**config.mk**
```make
export PLATFORM = asap7
export DESIGN_NAME = cam_cmd_tracker
export DESIGN_NICKNAME = d
export VERILOG_FILES = /design/src/rtl/cam_cmd_tracker.sv
export SDC_FILE = /design/constraint.sdc
export NUM_CORES = 1
export LEC_CHECK = 0
export BUFFER_PORTS_ARGS = -buffer_cell BUFx2_ASAP7_75t_R
export CELL_PAD_IN_SITES_DETAIL_PLACEMENT = 1
export CELL_PAD_IN_SITES_GLOBAL_PLACEMENT = 2
export CORE_MARGIN = 1.2
export CORE_UTILIZATION = 35
export CORNER = BC
export CTS_CLUSTER_SIZE = 25
export DETAILED_ROUTE_END_ITERATION = 10
export PLACE_DENSITY = 0.86
export SETUP_SLACK_MARGIN = 2.0
export SYNTH_ARGS = -nofsm -noshare
export SYNTH_HDL_FRONTEND = slang
export SYNTH_SLANG_ARGS = --single-unit
export TNS_END_PERCENT = 10
```
**constraint.sdc**
```tcl
# times in ps, capacitances in fF
create_clock -name clk -period 240 [get_ports clk]
set_clock_uncertainty 10 [all_clocks]
set_input_delay 24 -clock clk [delete_from_list [all_inputs] [get_ports clk]]
set_output_delay 24 -clock clk [all_outputs]
set_load 1 [all_outputs]
```
**src/rtl/cam_cmd_tracker.sv**
```systemverilog
// Write-side manager for the command CAM: allocates free slots and deletes entries found by lookup.
// Optional duplicate rejection on alloc is enabled by defining CAM_TRACK_DUP_CHECK_EN.
module cam_cmd_tracker #(
  parameter int PROC_COUNT = 4,
  parameter int CMD_WIDTH  = 4,
  parameter int PID_W      = $clog2(PROC_COUNT),
  parameter int DATA_WIDTH = CMD_WIDTH + PID_W,
  parameter int ADDR_WIDTH = PID_W + 1,
  parameter int LOOKUP_LAT = 2
) (
  input  logic                  clk,
  input  logic                  rst_n,
  input  logic                  alloc_valid,
  output logic                  alloc_ready,
  input  logic [CMD_WIDTH-1:0]  alloc_cmd_id,
  input  logic [PID_W-1:0]      alloc_proc_id,
  output logic                  alloc_done,
  output logic                  alloc_err,
  output logic [ADDR_WIDTH-1:0] alloc_addr,
  input  logic                  rel_valid,
  output logic                  rel_ready,
  input  logic [CMD_WIDTH-1:0]  rel_cmd_id,
  input  logic [PID_W-1:0]      rel_proc_id,
  input  logic [1:0]            rel_mask,
  output logic                  rel_done,
  output logic                  rel_hit,
  output logic [ADDR_WIDTH:0]   count,
  output logic                  full,
  output logic                  empty,
  output logic [ADDR_WIDTH-1:0] cam_write_addr,
  output logic [DATA_WIDTH-1:0] cam_write_data,
  output logic                  cam_write_delete,
  output logic                  cam_write_enable,
  input  logic                  cam_write_busy,
  output logic [DATA_WIDTH-1:0] cam_compare_data,
  output logic [1:0]            cam_select_mask,
  input  logic                  cam_match,
  input  logic [ADDR_WIDTH-1:0] cam_match_addr
);

  localparam int DEPTH = 2 ** ADDR_WIDTH;
  localparam int CNT_W = (LOOKUP_LAT > 1) ? $clog2(LOOKUP_LAT) : 1;

`ifdef CAM_TRACK_DUP_CHECK_EN
  localparam logic DUP_EN = 1'b1;
`else
  localparam logic DUP_EN = 1'b0;
`endif

  localparam logic [2:0] S_IDLE     = 3'd0;
  localparam logic [2:0] S_LOOKUP   = 3'd1;
  localparam logic [2:0] S_WR_ISSUE = 3'd2;
  localparam logic [2:0] S_WR_WAIT  = 3'd3;
  localparam logic [2:0] S_DONE     = 3'd4;

  logic [2:0]            state_q, state_d;
  logic                  is_rel_q, is_rel_d;
  logic [DATA_WIDTH-1:0] key_q, key_d;
  logic [1:0]            mask_q, mask_d;
  logic [ADDR_WIDTH-1:0] addr_q, addr_d;
  logic                  del_q, del_d;
  logic                  hit_q, hit_d;
  logic                  err_q, err_d;
  logic [CNT_W-1:0]      lk_cnt_q, lk_cnt_d;
  logic                  wait_first_q, wait_first_d;
  logic [DEPTH-1:0]      free_q, free_d;
  logic [ADDR_WIDTH:0]   count_q, count_d;
  logic [ADDR_WIDTH-1:0] free_idx;

  always_comb begin
    free_idx = '0;
    for (int i = DEPTH - 1; i >= 0; i--) begin
      if (free_q[i]) free_idx = ADDR_WIDTH'(i);
    end
  end

  // NOTE: every variable gets its hold value first so no path through the case infers a latch.
  always_comb begin
    state_d      = state_q;
    is_rel_d     = is_rel_q;
    key_d        = key_q;
    mask_d       = mask_q;
    addr_d       = addr_q;
    del_d        = del_q;
    hit_d        = hit_q;
    err_d        = err_q;
    lk_cnt_d     = lk_cnt_q;
    wait_first_d = wait_first_q;
    free_d       = free_q;
    count_d      = count_q;
    case (state_q)
      S_IDLE: begin
        if (rel_valid) begin
          is_rel_d = 1'b1;
          key_d    = {rel_cmd_id, rel_proc_id};
          mask_d   = rel_mask;
          hit_d    = 1'b0;
          err_d    = 1'b0;
          lk_cnt_d = '0;
          state_d  = (rel_mask == 2'b00) ? S_DONE : S_LOOKUP;
        end else if (alloc_valid && !full) begin
          is_rel_d = 1'b0;
          key_d    = {alloc_cmd_id, alloc_proc_id};
          addr_d   = free_idx;
          del_d    = 1'b0;
          hit_d    = 1'b0;
          err_d    = 1'b0;
          lk_cnt_d = '0;
          if (DUP_EN) begin
            mask_d  = 2'b11;
            state_d = S_LOOKUP;
          end else begin
            state_d = S_WR_ISSUE;
          end
        end
      end
      S_LOOKUP: begin
        if (lk_cnt_q == CNT_W'(LOOKUP_LAT - 1)) begin
          if (cam_match) begin
            addr_d = cam_match_addr;
            if (is_rel_q) begin
              hit_d   = 1'b1;
              del_d   = 1'b1;
              state_d = S_WR_ISSUE;
            end else begin
              err_d   = 1'b1;
              state_d = S_DONE;
            end
          end else begin
            state_d = is_rel_q ? S_DONE : S_WR_ISSUE;
          end
        end else begin
          lk_cnt_d = lk_cnt_q + CNT_W'(1);
        end
      end
      S_WR_ISSUE: begin
        wait_first_d = 1'b1;
        state_d      = S_WR_WAIT;
      end
      S_WR_WAIT: begin
        // The CAM may raise busy one cycle after the enable, so the first cycle is not trusted.
        if (wait_first_q) begin
          wait_first_d = 1'b0;
        end else if (!cam_write_busy) begin
          if (del_q) begin
            free_d[addr_q] = 1'b1;
            if (!free_q[addr_q]) count_d = count_q - (ADDR_WIDTH + 1)'(1);
          end else begin
            free_d[addr_q] = 1'b0;
            if (free_q[addr_q]) count_d = count_q + (ADDR_WIDTH + 1)'(1);
          end
          state_d = S_DONE;
        end
      end
      S_DONE:  state_d = S_IDLE;
      default: state_d = S_IDLE;
    endcase
  end

  // NOTE: sequential state uses non-blocking assignments only, so every flop samples pre-edge values.
  // NOTE: the free bitmap is a handful of flops, not a RAM, so it is reset along with the CAM.
  always_ff @(posedge clk or negedge rst_n) begin
    if (!rst_n) begin
      state_q      <= S_IDLE;
      is_rel_q     <= 1'b0;
      key_q        <= '0;
      mask_q       <= 2'b00;
      addr_q       <= '0;
      del_q        <= 1'b0;
      hit_q        <= 1'b0;
      err_q        <= 1'b0;
      lk_cnt_q     <= '0;
      wait_first_q <= 1'b0;
      free_q       <= '1;
      count_q      <= '0;
    end else begin
      state_q      <= state_d;
      is_rel_q     <= is_rel_d;
      key_q        <= key_d;
      mask_q       <= mask_d;
      addr_q       <= addr_d;
      del_q        <= del_d;
      hit_q        <= hit_d;
      err_q        <= err_d;
      lk_cnt_q     <= lk_cnt_d;
      wait_first_q <= wait_first_d;
      free_q       <= free_d;
      count_q      <= count_d;
    end
  end

  assign count            = count_q;
  assign full             = (count_q == (ADDR_WIDTH + 1)'(DEPTH));
  assign empty            = (count_q == '0);
  assign rel_ready        = (state_q == S_IDLE);
  assign alloc_ready      = (state_q == S_IDLE) && !full && !rel_valid;
  assign alloc_done       = (state_q == S_DONE) && !is_rel_q;
  assign rel_done         = (state_q == S_DONE) && is_rel_q;
  assign alloc_err        = alloc_done && err_q;
  assign rel_hit          = rel_done && hit_q;
  assign alloc_addr       = addr_q;
  assign cam_write_enable = (state_q == S_WR_ISSUE);
  assign cam_write_addr   = addr_q;
  assign cam_write_data   = key_q;
  assign cam_write_delete = del_q;
  assign cam_compare_data = key_q;
  assign cam_select_mask  = mask_q;

endmodule

```
==> parameters.txt, run 1 <==
Parameter                              Value

Run status
  Result of the run ... finished clean

Floorplan
  Die area ... roughly 140 sq um
  Width of the chip ... 11.9 microns
  Starting density of the core ... 0.365
  Core Rows ... 34
  Die Y ... 11.9 microns
  Area of the core ... a little under 90 sq um
  Total I/O pin count ... between 50 and 60

Yosys
  Simple-gate share of the synthesized area ... 0.231
  Synth async-reset ratio ... 1.00
  Total number of yosys warnings ... 1
  Combinational family with the most area after synthesis ... compound AO/OA/AOI/OAI gates
  Seq cells post-synth ... 32
  Count of cell types in the netlist ... 36
  Post-synthesis cell area ... between 30 and 40 sq um
  Cell count after synthesis ... about 250
  Xor-xnor portion of the synthesized cell area ... 0.0212
  Fraction of the mapped netlist area in compound gates ... 0.237
  Arithmetic-cell share of the synthesized area counting full adders, half adders and majority gates ... 0.00644
  Share of synthesized area occupied by flip-flops and latches ... 0.383
  Top_reg_cell synth ... DFFASRHQNx1_ASAP7_75t_R
  Post-Syn Area per Cell ... ~0.13 sq um

CTS
  Post-CTS Setup Inserts ... 0
  TritonCTS Sinks ... 32
  Clock Pin Slew Worst Setup and Hold Paths ... 27 ps
  CTS hold repair buffers ... 15
  Source-to-sink clock delay at the later pin of the worst-skew pair ... around 38 ps
  Max Buffers Root-to-Sink ... 2
  Post-CTS Resized ... 0
  Root Driver ... BUFx2_ASAP7_75t_R
  Total CTS buffers ... 5
  Number of H-tree levels ... 2
  TritonCTS clock tree ... done

Critical path
  Most used cell, CP ... INVx1_ASAP7_75t_R
  Arrival time worst endpoint ... 195 ps
  Worst Setup End Kind ... output port
  Critical Path Start Type ... flop
  Required time reported for the critical path endpoint ... roughly 200 ps
  Crit Path Category ... flop to output port
  Highest fanout seen on the critical path ... 8
  Worst stage delay on the critical path ... 63 ps
  CP cell instances ... INVx1 > OR4x1 > OR2x2 > INVx1 > BUFx2
  Critical path's slowest cell ... DFFASRHQNx1_ASAP7_75t_R

Cells and area
  Most common library cell in the layout ignoring fill and taps ... BUFx2_ASAP7_75t_R
  Share of cells above drive strength 1 ... 0.408
  Cell Count, Final, Fillers Out ... between 400 and 500
  Leading cell types in the layout, fill and taps excluded ... 80 x BUFx2_ASAP7_75t_R, 39 x INVx1_ASAP7_75t_R, 32 x DFFASRHQNx1_ASAP7_75t_R, 32 x TIEHIx1_ASAP7_75t_R, 30 x NAND2x1_ASAP7_75t_R
  Layout area overhead ... 27.3%
  Nets@finish ... around 380
  Antenna cells ... 0
  Final design area excluding fillers ... 40.3 sq um
  Final Core Density ... 0.465

Routing
  DRT Wirelength ... ~730 microns
  Number of DRC violations after detailed routing ... 0
  Wire per inst ... between 1.5 and 2 microns
  Number of nets with antenna violations after routing ... 0
  Wire length on M2 ... slightly below 300 microns
  Initial DRC count ... 47
  Drt via density ... roughly 6
  Routed length on M4 ... between 50 and 60 microns
  Detailed-route via count ... 2556
  Number of optimization iterations in the first detailed-route pass ... 4
  M3 WL post-DR ... ~350 microns

Placed design
  Cell count after placement ... 396
  Placed Instance Area ... between 30 and 40 sq um
  RD Place Congestion ... between 0.5 and 0.6
  Pre-CTS setup slack ... 22.5 ps
  IO buf count ... 56
  Half-perimeter wire length after placement ... 572 microns

Power
  Power per unit of standard cell area ... between 30000 and 40000 mW/mm^2
  Total power ... 1.39 mW
  Leakage power ... roughly 21 nW
  Worst voltage drop across the vdd grid ... roughly 0.0055 V

Timing
  Post-route clock period utilization ... 0.955
  Number of hold-slack violations in the final timing report ... 0
  Min setup slack post-route ... between 10 and 15 ps
  Clock period minus final worst setup slack ... roughly 230 ps
  Final TNS setup ... 0 ps
  Hold_ws ... between 2 and 3 ps
  Setup violators final ... 0
  Max frequency ... approximately 4400 MHz
  Final max-slew violation count ... 0
  Rel. slew slack ... 0.635
  Setup repair after global routing missed its margin ... no
  Tightest Pin Transition ... 117 ps

Global routing
  Vias in the first global route ... roughly 2500
  Remaining global-route overflow ... 0
  Maximum number of pins on one net before global-route repair ... 33
  GRT Resource Usage Total ... 0.0655
  Wire length of the first global-routing pass ... between 1000 and 1500 microns

Hold path
  Type of the worst min-delay path ... input port to flop

Job
  Number of max-cap violations ... 0
-- layout make-up --
class                           instances  area [sq um]
Inverter                               43          1.94
Fill cell                             631          46.4
Clock inverter                          2         0.160
Multi-Input combinational cell        154          15.7
Timing Repair Buffer                   86          6.43
Tap cell                               68          1.98
Sequential cell                        32          12.1
Clock buffer                            6         0.598
Tie cell                               32          1.40
-- state kept, by name, indices dropped and copies added (netlist names), 2 cells and up --
name,count
free_q,8
cam_compare_data,6
count,4
alloc_addr,3
state_q,3
cam_select_mask,2
-- Yosys cell counts, drive strengths merged, types with 2 or more instances --
cell       instances  area, sq um
INV               43         1.94
OR5                2        0.233
AND2              10        0.875
OA21              16         1.63
AO21              19         1.69
XNOR2              3        0.510
AO22               2        0.262
AND4               3        0.306
OR3                9        0.875
OR2                4        0.379
NOR2              10        0.875
AOI21             13         1.52
BUF               19         1.87
OA211              9         1.05
DFFASRHQN         32         12.1
OAI21              5        0.583
AO32               2        0.233
NAND2             30         2.62
AND3               9        0.787
-- path summary, 6_finish.rpt --
check                                    start             endpoint  slack (ps)  depth (start not counted)
setup / recovery                    state_q[0]              rel_hit          11                          5
hold / removal               cam_match_addr[0]        alloc_addr[0]           3                          3
setup reg to reg                 alloc_addr[0]             count[0]          18                          6
hold reg to reg            cam_compare_data[1]  cam_compare_data[1]          30                          1
max in group asynchronous                rst_n            free_q[0]         167                          2
min in group asynchronous                rst_n        alloc_addr[1]           6                          2
-- layer usage --
metal,up-vias,global-route usage,part of all wire
M1,985,-,-
M2,1414,0.145,0.41
M3,123,0.130,0.48
M4,34,0.0262,0.075
M5,0,0.0181,0.036
M6,0,0,0
M7,-,0,0
-- cell families (layout without fill, tap and decap cells) --
kind of cell             Yosys count  in the layout
AND/OR/NAND/NOR                   80             80
flip-flops                        32             32
adder cells (fa/ha/maj)            1              1
other                              1             32
buffers and inverters             62            137
XOR/XNOR                           4              4
AO/OA/AOI/OAI                     69             69
-- critical path: cells and delay by family (launching register included) --
kind | cells | cell delay, ps
buffers and inverters | 3 | 41
flip-flops | 1 | 63
AND/OR/NAND/NOR | 2 | 52
-- power breakdown --
group	switching, mW	internal (mW)	leakage [nW]
Sequential	0.136	0.344	3.78
Clock	0.0786	0.0612	0.560
Combinational	0.375	0.395	16.8
Total	0.590	0.800	21.1
(Power assumes the default switching activity.)
==> run 2, diff against run 1 <==
--- a/config.mk
+++ b/config.mk
@@ -8,6 +8,7 @@
 export BUFFER_PORTS_ARGS = -buffer_cell BUFx2_ASAP7_75t_R
 export CELL_PAD_IN_SITES_DETAIL_PLACEMENT = 1
 export CELL_PAD_IN_SITES_GLOBAL_PLACEMENT = 2
+export CORE_ASPECT_RATIO = 1.5
 export CORE_MARGIN = 1.2
 export CORE_UTILIZATION = 35
 export CORNER = BC
==> run 2 against run 1 <==
Net effect:
- routed wire length is 3.0% higher
- core utilization is essentially flat
- sequential share of layout area fell by 0.29 points
- hold slack worse by 1.5 ps
- setup slack better by 10 ps
- critical path depth up 1
- maximum frequency up 4.8%
- non-clock buffer count fell by 2
- clock-buffer cell count increased by 2
==> parameters.txt, run 2 (synthesized netlist as in run 1, its figures left out) <==
Parameter                              Value

Run status
  Result of the run ... finished clean (unchanged)

Routing
  Detailed-route via count ... 2487 (was 2556)
  Number of DRC violations after detailed routing ... 0 (unchanged)
  Routed length on M4 ... 51 microns (was 55 microns)
  Number of nets with antenna violations after routing ... 0 (unchanged)
  Drt via density ... 5.69 (was 6.04)
  Wire length on M2 ... 247 microns (was 297 microns)
  M3 WL post-DR ... 417 microns (was 351 microns)
  DRT Wirelength ... 753 microns (was 731 microns)
  Number of optimization iterations in the first detailed-route pass ... 3 (was 4)
  Initial DRC count ... 33 (was 47)
  Wire per inst ... 1.72 microns (was 1.73 microns)

CTS
  Source-to-sink clock delay at the later pin of the worst-skew pair ... 41 ps (was 38 ps)
  Clock Pin Slew Worst Setup and Hold Paths ... 15 ps (was 27 ps)
  TritonCTS Sinks ... 32 (unchanged)
  Number of H-tree levels ... 2 (unchanged)
  Total CTS buffers ... 5 (unchanged)
  CTS hold repair buffers ... 16 (was 15)
  Max Buffers Root-to-Sink ... 2 (unchanged)
  Root Driver ... BUFx4_ASAP7_75t_R (was BUFx2_ASAP7_75t_R)
  TritonCTS clock tree ... done (unchanged)
  Post-CTS Resized ... 0 (unchanged)
  Post-CTS Setup Inserts ... 0 (unchanged)

Critical path
  FF-to-FF Start ... alloc_addr[2] (was alloc_addr[0])
  Required time reported for the critical path endpoint ... 258 ps (was 206 ps)
  Crit Path Category ... flop to flop (was flop to output port)
  Worst Setup End Kind ... flop (was output port)
  Arrival time worst endpoint ... 236 ps (was 195 ps)
  Worst Setup SP ... alloc_addr[2] (was state_q[0])
  Highest fanout seen on the critical path ... 8 (unchanged)
  Critical Path Start Type ... flop (unchanged)

Timing
  Setup violators final ... 0 (unchanged)
  Final max-slew violation count ... 0 (unchanged)
  Setup repair after global routing missed its margin ... no (unchanged)
  Post-route clock period utilization ... 0.911 (was 0.955)
  Rel. slew slack ... 0.619 (was 0.635)
  Final TNS setup ... 0 ps (unchanged)
  Hold_ws ... 1.16 ps (was 2.63 ps)
  Clock period minus final worst setup slack ... 219 ps (was 229 ps)
  Number of hold-slack violations in the final timing report ... 0 (unchanged)
  Tightest Pin Transition ... 122 ps (was 117 ps)
  Max frequency ... 4570 MHz (was 4370 MHz)

Cells and area
  Leading cell types in the layout, fill and taps excluded ... 75 x BUFx2_ASAP7_75t_R, 39 x INVx1_ASAP7_75t_R, 32 x DFFASRHQNx1_ASAP7_75t_R, 32 x TIEHIx1_ASAP7_75t_R, 30 x NAND2x1_ASAP7_75t_R (was 80 x BUFx2_ASAP7_75t_R, 39 x INVx1_ASAP7_75t_R, 32 x DFFASRHQNx1_ASAP7_75t_R, 32 x TIEHIx1_ASAP7_75t_R, 30 x NAND2x1_ASAP7_75t_R)
  Layout area overhead ... 28.6% (was 27.3%)
  Largest register FFs ... 8 (unchanged)
  Most common library cell in the layout ignoring fill and taps ... BUFx2_ASAP7_75t_R (unchanged)
  Antenna cells ... 0 (unchanged)
  Register containing the most flip-flops in the final layout ... free_q (unchanged)
  Share of cells above drive strength 1 ... 0.405 (was 0.408)
  Nets@finish ... 376 (was 378)

Placed design
  IO buf count ... 56 (unchanged)
  Half-perimeter wire length after placement ... 601 microns (was 572 microns)
  RD Place Congestion ... 0.546 (was 0.578)

Global routing
  Maximum number of pins on one net before global-route repair ... 33 (unchanged)
  GRT Resource Usage Total ... 0.0680 (was 0.0655)
  Vias in the first global route ... 2599 (was 2520)
  Remaining global-route overflow ... 0 (unchanged)
  Wire length of the first global-routing pass ... 1220 microns (was 1190 microns)

Floorplan
  Area of the core ... 87.6 sq um (was 86.8 sq um)
  Total I/O pin count ... 57 (unchanged)
  Core Rows ... 42 (was 34)
  Starting density of the core ... 0.362 (was 0.365)
  Width of the chip ... 10.2 microns (was 11.9 microns)
  Die Y ... 14.1 microns (was 11.9 microns)
  Die area ... 143 sq um (was 142 sq um)

Power
  Power per unit of standard cell area ... 34400 mW/mm^2 (was 34500 mW/mm^2)
  Worst voltage drop across the vdd grid ... 0.00623 V (was 0.00553 V)
  Leakage power ... 21.1 nW (about the same)

Hold path
  Type of the worst min-delay path ... input port to asynchronous set/reset pin (was input port to flop)

Job
  Number of max-cap violations ... 0 (unchanged)
## run 2: cell count changes in the layout (fill, tap and decap cells not counted)
cell	delta
BUFx12_ASAP7_75t_R	-1
INVx4_ASAP7_75t_R	-1
BUFx2_ASAP7_75t_R	-5
BUFx8_ASAP7_75t_R	+1
INVx3_ASAP7_75t_R	-1
BUFx4_ASAP7_75t_R	+5
## run 2: worst paths after layout
kind | endpoint | slack (ps) | cells past startpoint
setup / recovery | count[0] | 21 | 6
hold / removal | count[0] | 1 | 2
setup reg to reg | count[0] | 21 | 6
hold reg to reg | cam_compare_data[5] | 30 | 1
max in group asynchronous | free_q[2] | 163 | 2
min in group clk | cam_compare_data[0] | 1 | 4
## run 2: stage by stage
stage / worst slack (ps) / power (mW) / instance area (sq um) / std cells / utilization
2_1_floorplan: 35.1 / 1.10 / 33.0 / 280 / -
3_3_place_gp: 25.4 / 1.24 / 38.7 / 412 / 0.442
3_5_place_dp: 22.7 / 1.25 / 38.7 / 412 / 0.442
4_1_cts: 21.3 / 1.41 / 40.7 / 436 / 0.464
5_1_grt: 15.1 / 1.46 / 40.7 / 437 / 0.465
6_report: 21.3 / 1.40 / 40.7 / 437 / 0.465
## run 2: area by class of cell
type                    instances  area, sq um
multi-input cells             154         15.7
well taps                      84         2.45
repair buffers                 84         6.28
fillers                       627         46.8
tie cells                      32         1.40
flip-flops and latches         32         12.1
inverters                      43         1.94
clock buffers                   8        0.831
## run 2: worst max-delay path, stage by stage, from the launching register on
cell	delay, ps
DFFASRHQNx1_ASAP7_75t_R	65
OR3x1_ASAP7_75t_R	26
OA21x2_ASAP7_75t_R	13
OA222x2_ASAP7_75t_R	27
NAND2x1_ASAP7_75t_R	21
OA21x2_ASAP7_75t_R	23
XNOR2x2_ASAP7_75t_R	20
## run 2: power by group
part / internal [mW] / switching, mW / total [mW]
combinational: 0.394 / 0.386 / 0.780
clock: 0.0790 / 0.0693 / 0.148
sequential: 0.345 / 0.127 / 0.472
## run 2: layer usage
layer,share of wire,up-vias,global-route usage
M7,0,-,0
M5,0.048,0,0.0290
M6,0,0,0
M4,0.068,34,0.0243
M3,0.55,104,0.155
M1,-,980,-
M2,0.33,1369,0.120
==> run 3, diff against run 2 <==
--- a/config.mk
+++ b/config.mk
@@ -14,8 +14,9 @@
 export CORNER = BC
 export CTS_CLUSTER_SIZE = 25
 export DETAILED_ROUTE_END_ITERATION = 10
-export PLACE_DENSITY = 0.86
+export PLACE_DENSITY_LB_ADDON = 0.2
 export SETUP_SLACK_MARGIN = 2.0
+export SLEW_MARGIN = 20
 export SYNTH_ARGS = -nofsm -noshare
 export SYNTH_HDL_FRONTEND = slang
 export SYNTH_SLANG_ARGS = --single-unit
==> run 3 against run 2 <==
Net effect:
- final area about the same
- die area stayed put
- combinational power rose by 2.7%
- sequential power hardly changed
- hold slack better by 0.90 ps
- core utilization barely moved
==> parameters.txt, run 3 (synthesized netlist as in run 1, its figures left out) <==
Parameter                              Value

CTS
  TritonCTS Sinks ... 32 (unchanged)
  Clock Pin Slew Worst Setup and Hold Paths ... 15 ps (about the same)
  Max Buffers Root-to-Sink ... 2 (unchanged)
  Number of H-tree levels ... 2 (unchanged)
  Root Driver ... BUFx4_ASAP7_75t_R (unchanged)
  Post-CTS Resized ... 0 (unchanged)
  Total CTS buffers ... 5 (unchanged)
  Source-to-sink clock delay at the later pin of the worst-skew pair ... 40 ps (was 41 ps)
  TritonCTS clock tree ... done (unchanged)

Timing
  Tightest Pin Transition ... 116 ps (was 122 ps)
  Hold_ws ... 2.06 ps (was 1.16 ps)
  Max frequency ... 4560 MHz (was 4570 MHz)
  Rel. slew slack ... 0.636 (was 0.619)
  Final TNS setup ... 0 ps (unchanged)
  Number of hold-slack violations in the final timing report ... 0 (unchanged)
  Final max-slew violation count ... 0 (unchanged)
  Setup repair after global routing missed its margin ... no (unchanged)
  Min setup slack post-route ... 20.7 ps (was 21.3 ps)
  Setup violators final ... 0 (unchanged)
  Post-route clock period utilization ... 0.914 (was 0.911)
  Clock period minus final worst setup slack ... 219 ps (about the same)

Placed design
  Pre-CTS setup slack ... 23.4 ps (was 22.7 ps)
  Placed Instance Area ... 38.8 sq um (was 38.7 sq um)
  Cell count after placement ... 414 (was 412)
  IO buf count ... 56 (unchanged)
  Half-perimeter wire length after placement ... 577 microns (was 601 microns)
  RD Place Congestion ... 0.553 (was 0.546)

Power
  Power per unit of standard cell area ... 34000 mW/mm^2 (was 34400 mW/mm^2)
  Worst voltage drop across the vdd grid ... 0.00633 V (was 0.00623 V)
  Total power ... 1.39 mW (was 1.40 mW)
  Leakage power ... 21.2 nW (was 21.1 nW)

Cells and area
  Nets@finish ... 379 (was 376)
  Cell Count, Final, Fillers Out ... 437 (unchanged)
  Register containing the most flip-flops in the final layout ... free_q (unchanged)
  Share of cells above drive strength 1 ... 0.405 (unchanged)
  Final design area excluding fillers ... 40.8 sq um (was 40.7 sq um)
  Fillcell total ... 657 (was 627)
  Largest register FFs ... 8 (unchanged)
  Layout area overhead ... 28.6% (about the same)
  Leading cell types in the layout, fill and taps excluded ... 72 x BUFx2_ASAP7_75t_R, 39 x INVx1_ASAP7_75t_R, 32 x DFFASRHQNx1_ASAP7_75t_R, 32 x TIEHIx1_ASAP7_75t_R, 30 x NAND2x1_ASAP7_75t_R (was 75 x BUFx2_ASAP7_75t_R, 39 x INVx1_ASAP7_75t_R, 32 x DFFASRHQNx1_ASAP7_75t_R, 32 x TIEHIx1_ASAP7_75t_R, 30 x NAND2x1_ASAP7_75t_R)
  Antenna cells ... 0 (unchanged)
  Final Core Density ... 0.465 (about the same)
  Most common library cell in the layout ignoring fill and taps ... BUFx2_ASAP7_75t_R (unchanged)

Global routing
  Remaining global-route overflow ... 0 (unchanged)
  Vias in the first global route ... 2560 (was 2599)
  Wire length of the first global-routing pass ... 1200 microns (was 1220 microns)
  GRT Resource Usage Total ... 0.0662 (was 0.0680)
  Maximum number of pins on one net before global-route repair ... 33 (unchanged)

Floorplan
  Area of the core ... 87.6 sq um (unchanged)
  Starting density of the core ... 0.362 (unchanged)
  Die area ... 143 sq um (unchanged)
  Total I/O pin count ... 57 (unchanged)
  Core Rows ... 42 (unchanged)
  Die Y ... 14.1 microns (unchanged)
  Width of the chip ... 10.2 microns (unchanged)

Critical path
  Critical Path Start Type ... flop (unchanged)
  Worst Setup End Kind ... flop (unchanged)
  Arrival time worst endpoint ... 236 ps (about the same)
  Required time reported for the critical path endpoint ... 257 ps (was 258 ps)
  Count of cells along the worst register-to-register path ... 6 (unchanged)
  Crit Path Category ... flop to flop (unchanged)
  Highest fanout seen on the critical path ... 8 (unchanged)

Routing
  Wire per inst ... 1.67 microns (was 1.72 microns)
  Number of DRC violations after detailed routing ... 0 (unchanged)
  Drt via density ... 5.61 (was 5.69)
  Number of optimization iterations in the first detailed-route pass ... 3 (unchanged)
  DRT Wirelength ... 730 microns (was 753 microns)
  Detailed-route via count ... 2452 (was 2487)
  Number of nets with antenna violations after routing ... 0 (unchanged)
  Initial DRC count ... 63 (was 33)

Hold path
  Type of the worst min-delay path ... input port to flop (was input port to asynchronous set/reset pin)
  Number of cells on the worst hold path ... 3

Job
  Number of max-cap violations ... 0 (unchanged)

Run status
  Result of the run ... finished clean (unchanged)
run 3: cell types whose count changed in the layout (fill, tap and decap cells not counted):
cell / change
BUFx3_ASAP7_75t_R: +3
BUFx6f_ASAP7_75t_R: +1
BUFx2_ASAP7_75t_R: -3
BUFx8_ASAP7_75t_R: -1
run 3: worst max-delay path, cell delays in order (launching register included):
cell and delay (ps):
DFFASRHQNx1_ASAP7_75t_R 65, OR3x1_ASAP7_75t_R 26, OA21x2_ASAP7_75t_R 13, OA222x2_ASAP7_75t_R 27, NAND2x1_ASAP7_75t_R 21, OA21x2_ASAP7_75t_R 22, XNOR2x2_ASAP7_75t_R 20
run 3: timing repair:
action,4_1_cts,5_1_grt
setup endpoints to repair,0,1
hold buffers,15,1
setup buffers,0,2
hold endpoints to repair,32,1
run 3: worst paths after layout:
| kind | startpoint | endpoint | slack [ps] |
|---|---|---|---|
| setup / recovery | alloc_addr[2] | count[0] | 21 |
| hold / removal | cam_match_addr[0] | alloc_addr[0] | 2 |
| setup reg to reg | alloc_addr[2] | count[0] | 21 |
| hold reg to reg | cam_compare_data[4] | cam_compare_data[4] | 29 |
| max in group asynchronous | rst_n | free_q[0] | 165 |
| min in group asynchronous | rst_n | alloc_addr[0] | 7 |
run 3: power by group:
group          internal (mW)  total (mW)  switching (mW)
Clock                 0.0501       0.113          0.0630
Sequential             0.346       0.473           0.127
Combinational          0.411       0.801           0.390
run 3: per-layer routing:
layer  global-route usage  wire, microns
M7                      0              0
M3                  0.147            396
M4                 0.0220             45
M2                  0.123            248
M6                      0              0
M5                 0.0287             38
run 3: layout make-up:
cell class,count,area (sq um),share of cell area
Sequential cell,32,12.1,0.298
Tap cell,84,2.45,0.0601
Clock buffer,5,0.510,0.0125
Timing Repair Buffer,87,6.62,0.162
Tie cell,32,1.40,0.0343
Inverter,43,1.94,0.0476
Multi-Input combinational cell,154,15.7,0.385
